**src/rtl/uart_tx_param.sv**
```systemverilog
// uart_tx_param: parametrised UART transmitter with transmit FIFO.
// Ports: clk, reset (sync, active-high), tx_data/tx_valid/tx_ready
//   push side, txd serial out (registered, idles high), busy (FSM
//   not idle), fifo_count (queued entries, excludes frame in flight).
module uart_tx_param #(
    parameter int CLK_DIV    = 10416,
    parameter int DATA_BITS  = 8,
    parameter int PARITY     = 0,
    parameter int STOP_BITS  = 1,
    parameter int FIFO_DEPTH = 4
) (
    input  logic                          clk,
    input  logic                          reset,
    input  logic [DATA_BITS-1:0]          tx_data,
    input  logic                          tx_valid,
    output logic                          tx_ready,
    output logic                          txd,
    output logic                          busy,
    output logic [$clog2(FIFO_DEPTH):0]   fifo_count
);

    localparam int AW = $clog2(FIFO_DEPTH);
    localparam int BW = $clog2(STOP_BITS * CLK_DIV);
    localparam int CW = $clog2(DATA_BITS);

    localparam logic [AW:0]   FULL      = (AW+1)'(FIFO_DEPTH);
    localparam logic [BW-1:0] BIT_LAST  = BW'(CLK_DIV - 1);
    localparam logic [BW-1:0] STOP_LAST = BW'(STOP_BITS * CLK_DIV - 1);
    localparam logic [CW-1:0] DATA_LAST = CW'(DATA_BITS - 1);

    typedef enum logic [2:0] {
        IDLE, START, DATA, PAR, STOP
    } state_t;

    state_t state, state_nx;

    logic [DATA_BITS-1:0] mem [FIFO_DEPTH];
    logic [AW-1:0]        wptr, rptr;
    logic [DATA_BITS-1:0] head, shift, shift_nx;
    logic [BW-1:0]        baud;
    logic [CW-1:0]        bitcnt;
    logic                 par, txd_nx;
    logic                 push, pop;
    logic                 bit_end, stop_end;

    assign head     = mem[rptr];
    assign tx_ready = fifo_count != FULL;
    assign push     = tx_valid && tx_ready;
    assign busy     = state != IDLE;
    assign bit_end  = baud == BIT_LAST;
    assign stop_end = baud == STOP_LAST;

    // Storage needs no reset: the pointers define what is valid.
    always_ff @(posedge clk) begin
        if (push && !reset)
            mem[wptr] <= tx_data;
    end

    always_ff @(posedge clk) begin
        if (reset) begin
            wptr       <= '0;
            rptr       <= '0;
            fifo_count <= '0;
        end else begin
            if (push)
                wptr <= wptr + AW'(1);
            if (pop)
                rptr <= rptr + AW'(1);
            fifo_count <= fifo_count + (AW+1)'(push) - (AW+1)'(pop);
        end
    end

    always_comb begin
        state_nx = state;
        pop      = 1'b0;
        shift_nx = shift;
        txd_nx   = 1'b1;
        unique case (state)
            IDLE: begin
                if (|fifo_count) begin
                    pop      = 1'b1;
                    state_nx = START;
                end
            end
            START: begin
                if (bit_end)
                    state_nx = DATA;
            end
            DATA: begin
                if (bit_end) begin
                    shift_nx = shift >> 1;
                    if (bitcnt == DATA_LAST)
                        state_nx = (PARITY != 0) ? PAR : STOP;
                end
            end
            PAR: begin
                if (bit_end)
                    state_nx = STOP;
            end
            STOP: begin
                if (stop_end) begin
                    if (|fifo_count) begin
                        pop      = 1'b1;
                        state_nx = START;
                    end else begin
                        state_nx = IDLE;
                    end
                end
            end
            default: state_nx = IDLE;
        endcase
        if (pop)
            shift_nx = head;
        // txd is registered, so it is driven from the level of the
        // state being entered.
        unique case (state_nx)
            START:   txd_nx = 1'b0;
            DATA:    txd_nx = shift_nx[0];
            PAR:     txd_nx = par;
            default: txd_nx = 1'b1;
        endcase
    end

    always_ff @(posedge clk) begin
        if (reset) begin
            state  <= IDLE;
            shift  <= '0;
            baud   <= '0;
            bitcnt <= '0;
            par    <= 1'b0;
            txd    <= 1'b1;
        end else begin
            state <= state_nx;
            shift <= shift_nx;
            txd   <= txd_nx;
            if (pop || state == IDLE)
                baud <= '0;
            else if (state == STOP ? stop_end : bit_end)
                baud <= '0;
            else
                baud <= baud + BW'(1);
            if (pop) begin
                bitcnt <= '0;
                par    <= ^head ^ (PARITY == 1);
            end else if (state == DATA && bit_end) begin
                bitcnt <= bitcnt + CW'(1);
            end
        end
    end

endmodule

```
**config.mk**
```make
export PLATFORM = asap7
export DESIGN_NAME = uart_tx_param
export DESIGN_NICKNAME = d
export VERILOG_FILES = /design/src/rtl/uart_tx_param.sv
export SDC_FILE = /design/constraint.sdc
export NUM_CORES = 1
export LEC_CHECK = 0
export BUFFER_PORTS_ARGS = -buffer_cell BUFx2_ASAP7_75t_R
export CAP_MARGIN = 20
export CORE_UTILIZATION = 26
export CORNER = TC
export DETAILED_ROUTE_END_ITERATION = 10
export GPL_TIMING_DRIVEN = 0
export PLACE_DENSITY_LB_ADDON = 0.1
export SETUP_SLACK_MARGIN = 5.0
export SYNTH_ARGS = -nofsm -noshare
export SYNTH_HDL_FRONTEND = slang
export SYNTH_SLANG_ARGS = --single-unit
```
**constraint.sdc**
```tcl
# times in ps, capacitances in fF
create_clock -name clk -period 480 [get_ports clk]
set_input_delay 24 -clock clk [delete_from_list [all_inputs] [get_ports clk]]
set_output_delay 24 -clock clk [all_outputs]
set_load 2 [all_outputs]
```
After elaboration in Yosys (flattened, before gate mapping). Memories as Yosys holds them, arrays and structs flattened. A register that Yosys moved wholly into a read port is not among the register bits. Index checks and enable logic that the tools add are counted.

Bits in registers: 37. Bits in writable memories: 32. Input port bits: 11. Output and inout port bits: 6. Logic and storage cells: 60. Memories kept: 1.

Memories: mem (words 4, width 8, read ports 1, clocked after Yosys merged registers in 1, write ports 1, RTL line 37) `logic [DATA_BITS-1:0] mem [FIFO_DEPTH];`.

Add/subtract/negate cells: 6. Equality and inequality tests: 10. Multiplexer cells: 19. Reductions and logical operators: 14.

Operator list (number): 8-bit 2-to-1 mux (3); 3-bit 2-to-1 mux (6); 3-bit one-hot mux with 5 select lines (1); 14-bit by 1-bit adder with 14-bit output, second input constant (1); 14-bit == test, second input constant (1); 3-bit by 2-bit == test with 1-bit output, second input constant (4); 8-bit XOR reduction (1); 3-bit by 1-bit == test with 1-bit output, second input constant (2); 3-bit == test, second input constant (2); 3-bit OR reduction (2); 1-bit 2-to-1 mux (5); 2-bit by 1-bit adder with 2-bit output, second input constant (2); 2-bit 2-to-1 mux (2); 2-bit nonzero test (2); 3-bit by 1-bit adder with 3-bit output (1); 3-bit by 1-bit adder with 3-bit output, second input constant (1); 1-bit logical AND (3); 3-bit logical NOT (1); 3-bit inequality test, second input constant (1); 1-bit one-hot mux with 3 select lines (1); 3-bit nonzero test (1); 3-bit by 1-bit subtractor with 3-bit output (1); 1-bit one-hot mux with 2 select lines (1); 2-bit AND reduction (1); other kinds (3) (3).

Longest topological paths before layout. Gate-level depths: netlist of the first run.

Depth in word-level cells: 6. Depth in mapped cells: 12. Mapped depth without buffers: 10.

Worst setup path after synthesis of the first run. No wires, ideal clock.

Path kind: register -> register. Start point: register baud[0]. End point: register fifo_count[2]. Arrival: 408.4 ps. Required time: 462.7 ps. Path slack: 54.3 ps. Cell stages (with the launch flop): 13. Path buffers: 2. Cell sequence: DFFHQNx1 -> OR4x1 -> OR5x1 -> BUFx3 -> OAI21x1 -> NAND2x2 -> BUFx6f -> NAND2x1 -> AOI21x1 -> FAx1 -> XNOR2x2 -> XNOR2x2 -> AND2x2.

Cells in the longest elaborated chain, start to end: 4.

Ends and longest elaborated chain: start: declaration (RTL line 40) `logic [BW-1:0] baud;`; start signal: assignment (RTL line 141) `baud <= baud + BW'(1);`; 14-bit == test (RTL line 51) `assign stop_end = baud == STOP_LAST;`; 1-bit 2-to-1 mux (RTL line 101) `if (stop_end) begin`; 1-bit one-hot mux with 2 select lines (RTL line 78) `unique case (state)`; 3-bit by 1-bit subtractor with 3-bit output (RTL line 69) `fifo_count <= fifo_count + (AW+1)'(push) - (AW+1)'(pop);`; end signal: assignment (RTL line 69); end: declaration (RTL line 19) `output logic [$clog2(FIFO_DEPTH):0] fifo_count`.

No other way between the ends. A chain may end at the register's enable or synchronous reset.

Worst setup path after layout of the first run.
Start point: register baud[1]. End point: register fifo_count[2].

The elaborated chain is that of the path after synthesis.

==> results.md, run 1 <==
Timing:
- The final number of setup-violating endpoints is 0.
- The final-report hold violation count came to 0.
- The number of pins exceeding their max-slew limit in the final report is 0.
- On the final layout, the worst hold slack is about 4 ps.
- Clock skew on the completed layout was measured at ~4.9 ps.
- The fraction of the cycle the final worst path needs is 95.1%.
- Based on the critical path, the design can be clocked at up to about 2200 MHz.
- The total negative setup slack is 0 ps.
- The worst slew margin relative to its limit is roughly 72%.
- The slew at the pin closest to its max-slew limit is 88.9 ps.
- After layout, the worst setup slack is approximately 24 ps.
- The final critical-path required period is approximately 460 ps.
- Setup repair after global routing left no endpoint under its margin.

Die:
- Measured along the x axis, the die boundary spans 16.5 um.
- The number of top-level design ports is 17.
- The initial core utilization is 26.4%.
- The die outline area is between 200 and 300 um2.
- Measured along the y axis, the die boundary spans approximately 17 um.
- The placeable core area is ~210 um2.
- The initialized floorplan defines 53 standard-cell rows.

Placed design:
- The count of buffers added on input and output ports is 15.
- At the end of routability-driven placement, the weighted congestion stood at 0.553.
- Timing analysis after detailed placement gives a worst setup slack of approximately 21 ps.
- The final HPWL from detailed placement is ~760 um.
- The placed instances occupy a cell area of 58.9 um2.
- The instance count after placement with tap cells included is 514.

Layout:
- In the layout the commonest cells are DFFHQNx1_ASAP7_75t_R (70), BUFx2_ASAP7_75t_R (52), NOR2x1_ASAP7_75t_R (36), AO21x1_ASAP7_75t_R (33), INVx1_ASAP7_75t_R (31).
- 0 antenna diodes ended up in the layout.
- The net count reported at finish is roughly 450.
- In the final layout, the share of cells above drive strength 1 is about two fifths.
- The non-filler instance count after layout is 550.
- Measured on the finished design, the core utilization comes to 30.1%.
- The final standard cell area without fillers is just over 60 um2.
- From synthesis to final layout, the design area changed by 13.8%.
- Leaving out fill and tap cells, the most frequent cell in the layout is DFFHQNx1_ASAP7_75t_R.

Yosys:
- The post-synthesis sequential element count is a little over 70.
- The fraction of the yosys area taken by sequential cells is around 38%.
- The netlist area before placement is approximately 55 um2.
- Yosys attributes the largest share of cell area to DFFHQNx1_ASAP7_75t_R (38%), AO211x2_ASAP7_75t_R (9.4%), NOR2x1_ASAP7_75t_R (5.8%), AO21x1_ASAP7_75t_R (5.3%), AOI211x1_ASAP7_75t_R (5.1%).
- After technology mapping, the gate count stands at 393.
- When the netlist entered floorplanning its net count stood at between 400 and 500.
- Summed over its instances, the top area cell type makes up 37.8% of the synthesized netlist area.
- The mean cell area of the mapped netlist is roughly 0.14 um2.
- The number of different library cells in the post-synthesis netlist is 33.
- For this run, the number of Yosys warnings is 1.
- The library cell occupying the most area in the post-synthesis netlist is DFFHQNx1_ASAP7_75t_R.

Global routing:
- Global routing used under 10% of the available M4 tracks.
- The via count of the first global-routing pass is 3269.
- The M3 usage in global routing is 9.11%.
- Across every metal layer, demand over resource in global routing totals around 5%.
- M2 is the most crowded layer.
- The first global-routing pass estimated between 1500 and 2000 um of wire.
- Global routing consumed, on the M2 layer, approximately 12% of the routing resources.
- Entering global routing, the biggest net connects 14 pins.
- The total overflow reported by the global router is 0.

Critical path:
- Data on the critical path arrives at its endpoint at 510 ps.
- The beginning of the critical path is baud[1].
- Along the worst path, the maximum fanout reaches 10.
- The required arrival time at the worst endpoint is between 500 and 600 ps.
- The worst setup path is of the reg2reg kind.
- For the worst flop-to-flop path, the logic depth is 12.
- Setup slack on the worst reg-to-reg path comes out at 24 ps.
- STA classifies the critical path startpoint as a flop.
- The type of destination of the critical path is a flop.
- The startpoint identified for the worst register-to-register timing path is baud[1].
- The capture instance of the worst register-to-register path is fifo_count[2].

Clocking:
- The clock passes through at most 2 buffers.
- The count of H-tree levels built during CTS is 3.
- TritonCTS built the clock tree.
- The clock net sink count is 71.
- The total clock buffers created by CTS is 9.
- Clock-pin slew was measured on the worst setup and hold paths at ~27 ps.
- The buffer cell driving the clock tree root is BUFx4_ASAP7_75t_R.
- The clock latency at the later pin of the worst-skew pair is around 65 ps.

Hold path:
- The startpoint identified for the worst hold timing path is reset.
- The path category of the worst min-delay check is in2reg.
- Along the worst hold path, the cell count comes to 3.
- The worst hold path terminates at state[2].

Drt:
- The final routed wire length divided by cell count is 1.87 um.
- The DRC violation total after the first TritonRoute iteration is 52.
- Summing over every cut layer, the via total after detailed routing is roughly 3400.
- The DRC violations left is 0.
- After detailed routing, the total wire length is approximately 1000 um.
- In this run the remaining antenna-violating nets after routing total 0.
- The first detailed-routing pass took 2 iterations.
- The ratio of routed vias to standard cells is 6.22.

Power:
- Dividing total power by cell area gives a power density of between 10000 and 15000 mW/mm2.
- The highest ir drop seen on vdd is 2.99 mV.
- The total power after layout is 858 uW.
- The leakage power is ~50 nW.

Job:
- Max-cap violations in this run came to 0.

Outcome:
- The flow ran to the end, and the final reports show no timing, DRC or antenna violations.
## critical path, stage by stage, from the launching register on
cell and delay [ps]:
DFFHQNx1_ASAP7_75t_R 71, OR4x1_ASAP7_75t_R 55, OR5x1_ASAP7_75t_R 51, BUFx3_ASAP7_75t_R 27
OAI21x1_ASAP7_75t_R 32, NAND2x2_ASAP7_75t_R 29, BUFx6f_ASAP7_75t_R 31, NAND2x1_ASAP7_75t_R 17
AOI21x1_ASAP7_75t_R 13, FAx1_ASAP7_75t_R 26, XNOR2x2_ASAP7_75t_R 41, XNOR2x2_ASAP7_75t_R 28
AND2x2_ASAP7_75t_R 19
## sequential cells by signal, summed over array words and instances, names as in the netlist, named ones only
name        count
wptr            2
mem            32
baud           14
state           3
rptr            2
bitcnt          3
txd             1
fifo_count      3
par             1
shift           8
## timing repair
action | 4_1_cts | 5_1_grt
setup buffers | 0 | 2
hold endpoints to repair | 37 | 0
setup endpoints to repair | 0 | 1
gates resized for setup | 0 | 1
hold buffers | 18 | 0
## report_power, final
group / leakage [nW] / internal (mW) / total [mW] / switching, mW
Combinational: 31.5 / 0.217 / 0.393 / 0.177
Sequential: 16.0 / 0.282 / 0.334 / 0.0521
Clock: 2.35 / 0.0604 / 0.131 / 0.0704
## layer usage
metal | up-vias | wire, um
M1 | 1456 | -
M3 | 66 | 481
M4 | 16 | 35
M7 | - | 0
M6 | 0 | 0
M2 | 1884 | 490
M5 | 0 | 22
## logic make-up after synthesis
group	after synthesis	share of synthesized area (%)
AOI/OAI and AO/OA	119	30.0
and+or+nand+nor	136	22.7
xor gates and xnor gates	11	3.22
buffers and inverters	55	5.86
adders and majority gates	1	0.373
DFF	71	37.8
## cell type report
type,count,area [um2]
Sequential cell,71,20.7
Fill cell,970,145
Inverter,32,1.41
Tap cell,106,3.09
Clock buffer,10,1.36
Buffer,23,1.79
Clock inverter,6,0.496
Multi-Input combinational cell,267,30.8
Timing Repair Buffer,35,2.58
## cell usage after synthesis, drive strengths merged
| cell type | instances |
|---|---|
| XOR2 | 1 |
| AND3 | 16 |
| OR4 | 3 |
| OA31 | 2 |
| NOR2 | 36 |
| XNOR2 | 10 |
| BUF | 23 |
| AO21 | 33 |
| OA211 | 17 |
| INV | 32 |
| OAI21 | 6 |
| OR2 | 7 |
| AND2 | 28 |
| DFFHQN | 71 |
| AO211 | 22 |
| AND4 | 4 |
| OR5 | 4 |
| OA21 | 16 |
| FA | 1 |
| AOI211 | 16 |
| AND5 | 2 |
| OAI22 | 1 |
| NAND2 | 24 |
| NOR3 | 2 |
| AO221 | 1 |
| OR3 | 10 |
| AOI21 | 5 |
## worst max path at each step
stage | depth (start not counted) | end | slack, ps
finish | 12 | fifo_count[2] | 24
global route | 12 | fifo_count[2] | 8
CTS | 12 | fifo_count[2] | 18
detailed placement | 12 | fifo_count[2] | 21
global placement | 12 | fifo_count[2] | 23
floorplan | 12 | fifo_count[2] | 54
No activity file was read; power rests on OpenSTA's default activity.
==> run 2, diff against run 1 <==
--- a/config.mk
+++ b/config.mk
@@ -7,7 +7,7 @@
 export LEC_CHECK = 0
 export BUFFER_PORTS_ARGS = -buffer_cell BUFx2_ASAP7_75t_R
 export CAP_MARGIN = 20
-export CORE_UTILIZATION = 26
+export CORE_UTILIZATION = 40
 export CORNER = TC
 export DETAILED_ROUTE_END_ITERATION = 10
 export GPL_TIMING_DRIVEN = 0
==> run 2 against run 1 <==
Against the previous run:
- register-to-register slack better by 3 ps
- worst hold slack worse by 1.4 ps
- via count down 1.8%
- clock skew down 0.23 ps
- sequential power about the same
- maximum frequency up 0.73%
- critical path depth unchanged
- routed wire length down 11%
- count of clock-buffer cells in the layout up 5
- die area down 31%
- largest cell class unchanged
- final cell count down 3.8%
==> results.md, run 2 (synthesis gave the netlist of run 1 again) <==
Layout:
- Leaving out fill and tap cells, the most frequent cell in the layout is DFFHQNx1_ASAP7_75t_R.
- The number of antenna cells inserted came to 0 (unchanged).
- The register containing the most flip-flops in the final layout is mem.
- The multi-input gate area in the final layout is 30.8 um2 (unchanged).
- The number of flip-flops under the largest register name is 32 (unchanged).
- The net count reported at finish is 450 (-0.22%).
- The largest registers in the layout are mem (32), baud (14), shift (8).
- The proportion of layout cells with a drive suffix above 1 is 40.6% (-0.36 points).
- The storage element area is 20.7 um2 (about the same).
- In the layout the commonest cells are DFFHQNx1_ASAP7_75t_R (71), BUFx2_ASAP7_75t_R (53), NOR2x1_ASAP7_75t_R (36), AO21x1_ASAP7_75t_R (33), INVx1_ASAP7_75t_R (31).
- The count of filler cells inserted in the layout is 683 (-30%).
- The relative area change from synthesis to final layout is 12.4%.
- The final standard cell area without fillers is 61.5 um2 (-1.2%).

Global routing:
- The global-route usage over all layers is 6.24% (+1.4 points).
- The wire length of the first global-routing pass came to 1490 um (-8.5%).
- The via count of the first global-routing pass came to 3202 (-2.0%).
- The maximum number of pins on one net before global-route repair is 12 (-2).
- The total overflow reported by the global router is 0 (unchanged).

Critical path:
- The number of cells on the worst reg-to-reg path is 12 (unchanged).
- The reg2reg setup slack was 27 ps (+3 ps).
- The worst setup path is captured at a flop.
- Grouping stages by cell kind, the critical path spends the most delay in simple AND/OR/NAND/NOR gates.
- The capture instance of the worst register-to-register path is fifo_count[2].
- The arrival time at the worst endpoint is 507 ps (-3 ps).
- Among the stages of the critical path, the cell type that occurs most often is XNOR2x2_ASAP7_75t_R.
- In this run the critical register-to-register path is launched from baud[0].
- The required arrival time at the worst endpoint is 534 ps (about the same).
- The worst stage delay on the critical path is 73 ps (+2 ps).
- The critical path in this run is classified as reg2reg.
- The maximum fanout encountered on the critical timing path is 10 (unchanged).
- STA classifies the critical path startpoint as a flop.
- The slowest stage of the critical path belongs to the cell DFFHQNx1_ASAP7_75t_R.
- The buffering stage count on the worst path with inverters included is 2 (unchanged).
- The critical path goes through OR4x1 > OR5x1 > BUFx3 > OAI21x1 > NAND2x2 > BUFx6f > NAND2x1 > AOI21x1 > FAx1 > XNOR2x2 > XNOR2x2 > AND2x2.

Timing:
- The worst slew margin relative to its limit is 72.7% (+0.52 points).
- Setup repair after global routing left no endpoint under its margin.
- The post-route worst hold slack is 2.73 ps (-1.39 ps).
- The final number of setup-violating endpoints is 0 (unchanged).
- The total negative setup slack is 0 ps (unchanged).
- The number of pins exceeding their max-slew limit in the final report is 0 (unchanged).
- The final-report hold violation count is 0 (unchanged).
- The clock tree skew after final layout came to 4.67 ps (-0.229 ps).
- The fraction of the cycle the final worst path needs is 94.4% (-0.69 points).
- The final critical-path required period came to 453 ps (-3.32 ps).
- The top achievable clock speed is 2210 MHz (+0.73%).
- The slew at the pin closest to its max-slew limit was 87.2 ps (-1.66 ps).

Job:
- The max-cap violation count is 0 (unchanged).

Drt:
- The DRC violations left is 0 (unchanged).
- The number of vias in the routed layout is 3361 (-1.8%).
- The amount of wire on M4 after detailed routing is 36 um (+2.9%).
- The final routed wire length divided by cell count is 1.73 um (-7.7%).
- The number of antenna-violating nets in the routed design was 0 (unchanged).
- The M2 wire length is 416 um (-15%).
- The DRC violation total after the first TritonRoute iteration is 69 (+33%).
- The detailed-routing iteration count for the pre-antenna-repair pass is 3 (+1).
- The routed length on M3 is 436 um (-9.4%).
- The routed wire length is 914 um (-11%).
- The ratio of routed vias to standard cells is 6.35 (+2.1%).

Die:
- The number of top-level design ports was 17 (unchanged).
- The width of the die is 13.7 um (-17%).
- The initial core utilization is 40.4% (+14 points).
- The cell row count is 43 (-19%).
- The vertical die dimension is 13.7 um (-17%).
- The placeable core area is 135 um2 (-35%).
- The die outline area is 188 um2 (-31%).

Clocking:
- The clock transition at the registers of the reported paths is 24 ps (-3 ps).
- The worst-case clock buffer depth is 2 (unchanged).
- The clock latency at the later pin of the worst-skew pair is 64 ps (about the same).
- The number of post-CTS setup repair buffers is 0 (unchanged).
- TritonCTS built the clock tree.
- The number of hold buffers added after cts is 17 (-1).
- The post-cts sizing count is 0 (unchanged).
- The count of H-tree levels built during CTS is 3 (unchanged).
- The clock net sink count is 71 (unchanged).
- The total clock buffers created by CTS is 9 (unchanged).
- The buffer cell driving the clock tree root is BUFx4_ASAP7_75t_R.

Placed design:
- The final HPWL from detailed placement came to 675 um (-12%).
- The count of buffers inserted at the top-level ports came to 15 (unchanged).
- The instance area after placement is 58.3 um2 (-0.99%).
- The weighted congestion at the end of routability-driven global placement was 0.525 (-5.0%).

Hold path:
- The beginning of the worst hold path is reset.
- The min-delay analysis places its worst path in the category in2reg.
- The cell depth of the worst min-delay path is 3 (unchanged).
- The worst-case hold path end point is fifo_count[1].

Power:
- The power per standard cell area is 13800 mW/mm2 (+0.19%).
- The highest ir drop seen on vdd is 3.22 mV (+7.8%).
- The leakage power came to 49.2 nW (-1.1%).

Outcome:
- The run finished with clean final reports.
## run 2: cell count changes in the layout (fill, tap and decap cells not counted)
cell / before / now
BUFx4f_ASAP7_75t_R: 0 / 5
INVx3_ASAP7_75t_R: 4 / 1
BUFx3_ASAP7_75t_R: 5 / 3
BUFx10_ASAP7_75t_R: 0 / 1
INVx5_ASAP7_75t_R: 2 / 0
DFFHQNx2_ASAP7_75t_R: 1 / 0
BUFx2_ASAP7_75t_R: 52 / 53
DFFHQNx1_ASAP7_75t_R: 70 / 71
BUFx24_ASAP7_75t_R: 1 / 0
## run 2: worst min-delay path: cells and delay by family
kind                   cells  cell delay, ps
buffers and inverters      2              43
AND/OR/NAND/NOR            1              14
## run 2: per-layer routing
| metal | vias up | GRT usage, % | share of wire [%] |
|---|---|---|---|
| M1 | 1454 | - | - |
| M2 | 1807 | 14.1 | 46 |
| M3 | 82 | 12.1 | 48 |
| M4 | 18 | 1.66 | 3.9 |
| M5 | 0 | 2.69 | 2.7 |
| M6 | 0 | 0 | 0 |
| M7 | - | 0 | 0 |
## run 2: metrics by stage
step	setup slack, ps	utilization (%)	std cells	total power, mW
floorplan	54.3	-	393	0.688
global placement	27.3	43.1	494	0.730
detailed placement	25.6	43.1	494	0.732
CTS	25.4	45.3	527	0.854
global route	11.4	45.4	529	0.882
finish	26.9	45.4	529	0.849
## run 2: area by class of cell
| type | count | share of cell area (%) |
|---|---|---|
| Buffer | 23 | 2.92 |
| Multi-Input combinational cell | 267 | 50.1 |
| Sequential cell | 71 | 33.7 |
| Tap cell | 86 | 4.08 |
| Inverter | 32 | 2.30 |
| Clock buffer | 15 | 2.77 |
| Timing Repair Buffer | 34 | 4.03 |
| Clock inverter | 1 | 0.119 |
## run 2: worst max path at each step
stage                        from  slack, ps             to  cells after the start
after floorplan           baud[0]         54  fifo_count[2]                     12
after global placement    baud[0]         27  fifo_count[2]                     12
after detailed placement  baud[0]         26  fifo_count[2]                     12
after CTS                 baud[0]         25  fifo_count[2]                     12
after global routing      baud[0]         11  fifo_count[2]                     12
final                     baud[0]         27  fifo_count[2]                     12
## run 2: power by group
| group | internal [mW] | switching, mW | total, mW |
|---|---|---|---|
| combinational | 0.216 | 0.175 | 0.391 |
| clock | 0.0620 | 0.0621 | 0.124 |
| sequential | 0.282 | 0.0519 | 0.334 |
==> run 3, diff against run 2 <==
--- a/config.mk
+++ b/config.mk
@@ -7,7 +7,7 @@
 export LEC_CHECK = 0
 export BUFFER_PORTS_ARGS = -buffer_cell BUFx2_ASAP7_75t_R
 export CAP_MARGIN = 20
-export CORE_UTILIZATION = 40
+export CORE_UTILIZATION = 46
 export CORNER = TC
 export DETAILED_ROUTE_END_ITERATION = 10
 export GPL_TIMING_DRIVEN = 0
==> run 3 against run 2 <==
Against the previous run:
- maximum frequency grew 0.48%
- highest routed layer unchanged
- cell area about the same
- core utilization grew 7.0 points
- critical path type unchanged
==> results.md, run 3 (synthesis gave the netlist of run 1 again) <==
Drt:
- The number of vias in the routed layout is 3436 (+2.2%).
- The final routed wire length divided by cell count is 1.74 um (+0.51%).
- The DRC violation total after the first TritonRoute iteration is 98 (+42%).
- The routed wire length is 910 um (-0.44%).
- The detailed-routing iteration count for the pre-antenna-repair pass was 2 (-1).
- The DRC violations left is 0 (unchanged).
- The amount of wire on M4 after detailed routing came to 39 um (+8.3%).
- The number of antenna-violating nets in the routed design is 0 (unchanged).
- The M2 wire length came to 406 um (-2.4%).
- The routed length on M3 was 442 um (+1.4%).
- The ratio of routed vias to standard cells is 6.56 (+3.2%).

Placed design:
- The instance count after placement with tap cells included was 488 (-1.2%).
- The count of buffers inserted at the top-level ports is 15 (unchanged).
- The final HPWL from detailed placement is 668 um (-0.95%).
- The weighted congestion at the end of routability-driven global placement is 0.528 (+0.57%).
- The instance area after placement came to 58.2 um2 (-0.30%).

Hold path:
- The startpoint identified for the worst hold timing path is reset.
- The worst hold path belongs to the class in2reg.
- The cell depth of the worst min-delay path was 3 (unchanged).
- The worst-case hold path end point is state[2].

Clocking:
- The number of hold buffers added after cts is 18 (+1).
- The number of post-CTS setup repair buffers is 0 (unchanged).
- The clock latency at the later pin of the worst-skew pair is 64 ps (about the same).
- The post-cts sizing count is 0 (unchanged).
- The clock net sink count was 71 (unchanged).
- The worst-case clock buffer depth is 2 (unchanged).
- The total clock buffers created by CTS is 9 (unchanged).
- The count of H-tree levels built during CTS came to 3 (unchanged).
- TritonCTS built the clock tree.
- The buffer cell driving the clock tree root is BUFx4_ASAP7_75t_R.
- The clock transition at the registers of the reported paths is 22 ps (-2 ps).

Critical path:
- The largest individual stage delay along the critical path comes from the cell DFFHQNx1_ASAP7_75t_R.
- The required arrival time at the worst endpoint is 532 ps (about the same).
- The worst stage delay on the critical path was 72 ps (about the same).
- The type of destination of the critical path is a flop.
- The category of the critical setup timing path is reg2reg.
- The buffering stage count on the worst path with inverters included is 2 (unchanged).
- The capture instance of the worst register-to-register path is fifo_count[2].
- The number of cells on the worst reg-to-reg path came to 12 (unchanged).
- The sort of element at the start of the critical path is a flop.
- The reg2reg setup slack is 29 ps (+2 ps).
- The most frequent cell on the critical path is XNOR2x2_ASAP7_75t_R.
- Grouping stages by cell kind, the critical path spends the most delay in simple AND/OR/NAND/NOR gates.
- The maximum fanout encountered on the critical timing path is 10 (unchanged).
- The arrival time at the worst endpoint was 503 ps (-3 ps).
- The launch instance of the worst register-to-register path is baud[0].
- Traced cell by cell, the critical path runs through OR4x1 > OR5x1 > BUFx3 > OAI21x1 > NAND2x2 > BUFx6f > NAND2x1 > AOI21x1 > FAx1 > XNOR2x2 > XNOR2x2 > AND2x2.
- The count of cell instances traversed by the critical path came to 12 (unchanged).

Layout:
- mem holds more flip-flops than any other register.
- The largest registers in the layout are mem (32), baud (14), shift (8).
- The net count reported at finish is 451 (+0.22%).
- The number of antenna cells inserted is 0 (unchanged).
- The final standard cell area without fillers is 61.4 um2 (about the same).
- The most common cell after layout, fill and taps aside is DFFHQNx1_ASAP7_75t_R.
- The proportion of layout cells with a drive suffix above 1 was 40.8% (+0.13 points).
- The relative area change from synthesis to final layout is 12.3% (about the same).
- The non-filler instance count after layout came to 524 (-0.95%).
- The count of filler cells inserted in the layout is 615 (-10%).
- The number of flip-flops under the largest register name is 32 (unchanged).
- Leaving out fill and tap cells, the most frequent cells in the layout are DFFHQNx1_ASAP7_75t_R (71), BUFx2_ASAP7_75t_R (55), NOR2x1_ASAP7_75t_R (36), AO21x1_ASAP7_75t_R (33), INVx1_ASAP7_75t_R (31).

Timing:
- Setup repair after global routing left no endpoint under its margin.
- The worst slew margin relative to its limit was 74.9% (+2.1 points).
- The final number of setup-violating endpoints was 0 (unchanged).
- The post-route worst hold slack is 4.58 ps (+1.86 ps).
- The final critical-path required period is 451 ps (-2.18 ps).
- The fraction of the cycle the final worst path needs is 93.9% (-0.45 points).
- The total negative setup slack came to 0 ps (unchanged).
- The slew at the pin closest to its max-slew limit is 80.5 ps (-6.75 ps).
- The number of pins exceeding their max-slew limit in the final report is 0 (unchanged).
- The clock tree skew after final layout is 4.62 ps (-0.0537 ps).
- The top achievable clock speed is 2220 MHz (+0.48%).
- The final-report hold violation count came to 0 (unchanged).

Power:
- The leakage power is 49.4 nW (+0.35%).
- The power per standard cell area came to 13800 mW/mm2 (+0.32%).
- The highest ir drop seen on vdd is 5.43 mV (+68%).

Outcome:
- The run finished with clean final reports.

Die:
- The die outline area is 167 um2 (-11%).
- The initial core utilization is 46.7% (+6.3 points).
- The cell row count is 40 (-7.0%).
- The width of the die is 12.9 um (-5.8%).
- The vertical die dimension was 12.9 um (-5.8%).
- The placeable core area is 117 um2 (-13%).
- The number of top-level design ports came to 17 (unchanged).

Global routing:
- The global-route usage over all layers was 7.06% (+0.82 points).
- The wire length of the first global-routing pass is 1470 um (-1.2%).
- The total overflow reported by the global router is 0 (unchanged).
- The via count of the first global-routing pass is 3154 (-1.5%).
- The maximum number of pins on one net before global-route repair is 12 (unchanged).

Job:
- The max-cap violation count was 0 (unchanged).
==> run 3: cell types whose count changed in the layout (fill, tap and decap cells not counted), sizes merged <==
cell,delta
BUF,+1
==> run 3: power by group <==
part	switching (mW)	leakage (nW)	internal, mW
clock	0.0607	2.24	0.0651
combinational	0.176	31.2	0.216
sequential	0.0513	15.9	0.282
==> run 3: worst max-delay path by stage <==
stage | from | end | slack (ps)
2_1_floorplan | baud[0] | fifo_count[2] | 54
3_3_place_gp | baud[0] | fifo_count[2] | 28
3_5_place_dp | baud[0] | fifo_count[2] | 28
4_1_cts | baud[0] | fifo_count[2] | 27
5_1_grt | baud[0] | fifo_count[2] | 10
6_report | baud[0] | fifo_count[2] | 29
==> run 3: worst reg2reg max path, delay by kind of cell (launching register included) <==
| kind | cells | stage delay [ps] |
|---|---|---|
| simple gates | 5 | 170 |
| buf+inv | 2 | 59 |
| flops | 1 | 72 |
| xor+xnor | 2 | 70 |
| compound gates | 2 | 45 |
| fa+ha+maj | 1 | 26 |
==> run 3: final cells by class <==
type | instances | area (um2) | share of cell area [%]
sequential | 71 | 20.7 | 33.7
buffer | 23 | 1.79 | 2.92
multi-input combinational | 267 | 30.8 | 50.2
tap | 80 | 2.33 | 3.80
inverter | 32 | 1.41 | 2.30
clock inverter | 1 | 0.0729 | 0.119
clock buffer | 15 | 1.75 | 2.85
timing repair buffer | 35 | 2.55 | 4.15
==> run 3: per-layer routing <==
metal / track usage [%] / share of wire, %
M2: 16.1 / 45
M6: 0 / 0
M5: 2.66 / 2.4
M3: 13.7 / 49
M7: 0 / 0
M4: 2.16 / 4.3
==> run 3: through the flow <==
stage,util [%],total power [mW],worst slack [ps]
floorplan,-,0.688,54.3
global placement,49.6,0.730,28.4
detailed placement,49.6,0.732,27.6
CTS,52.3,0.855,26.6
global route,52.4,0.883,10.3
finish,52.4,0.851,29.1
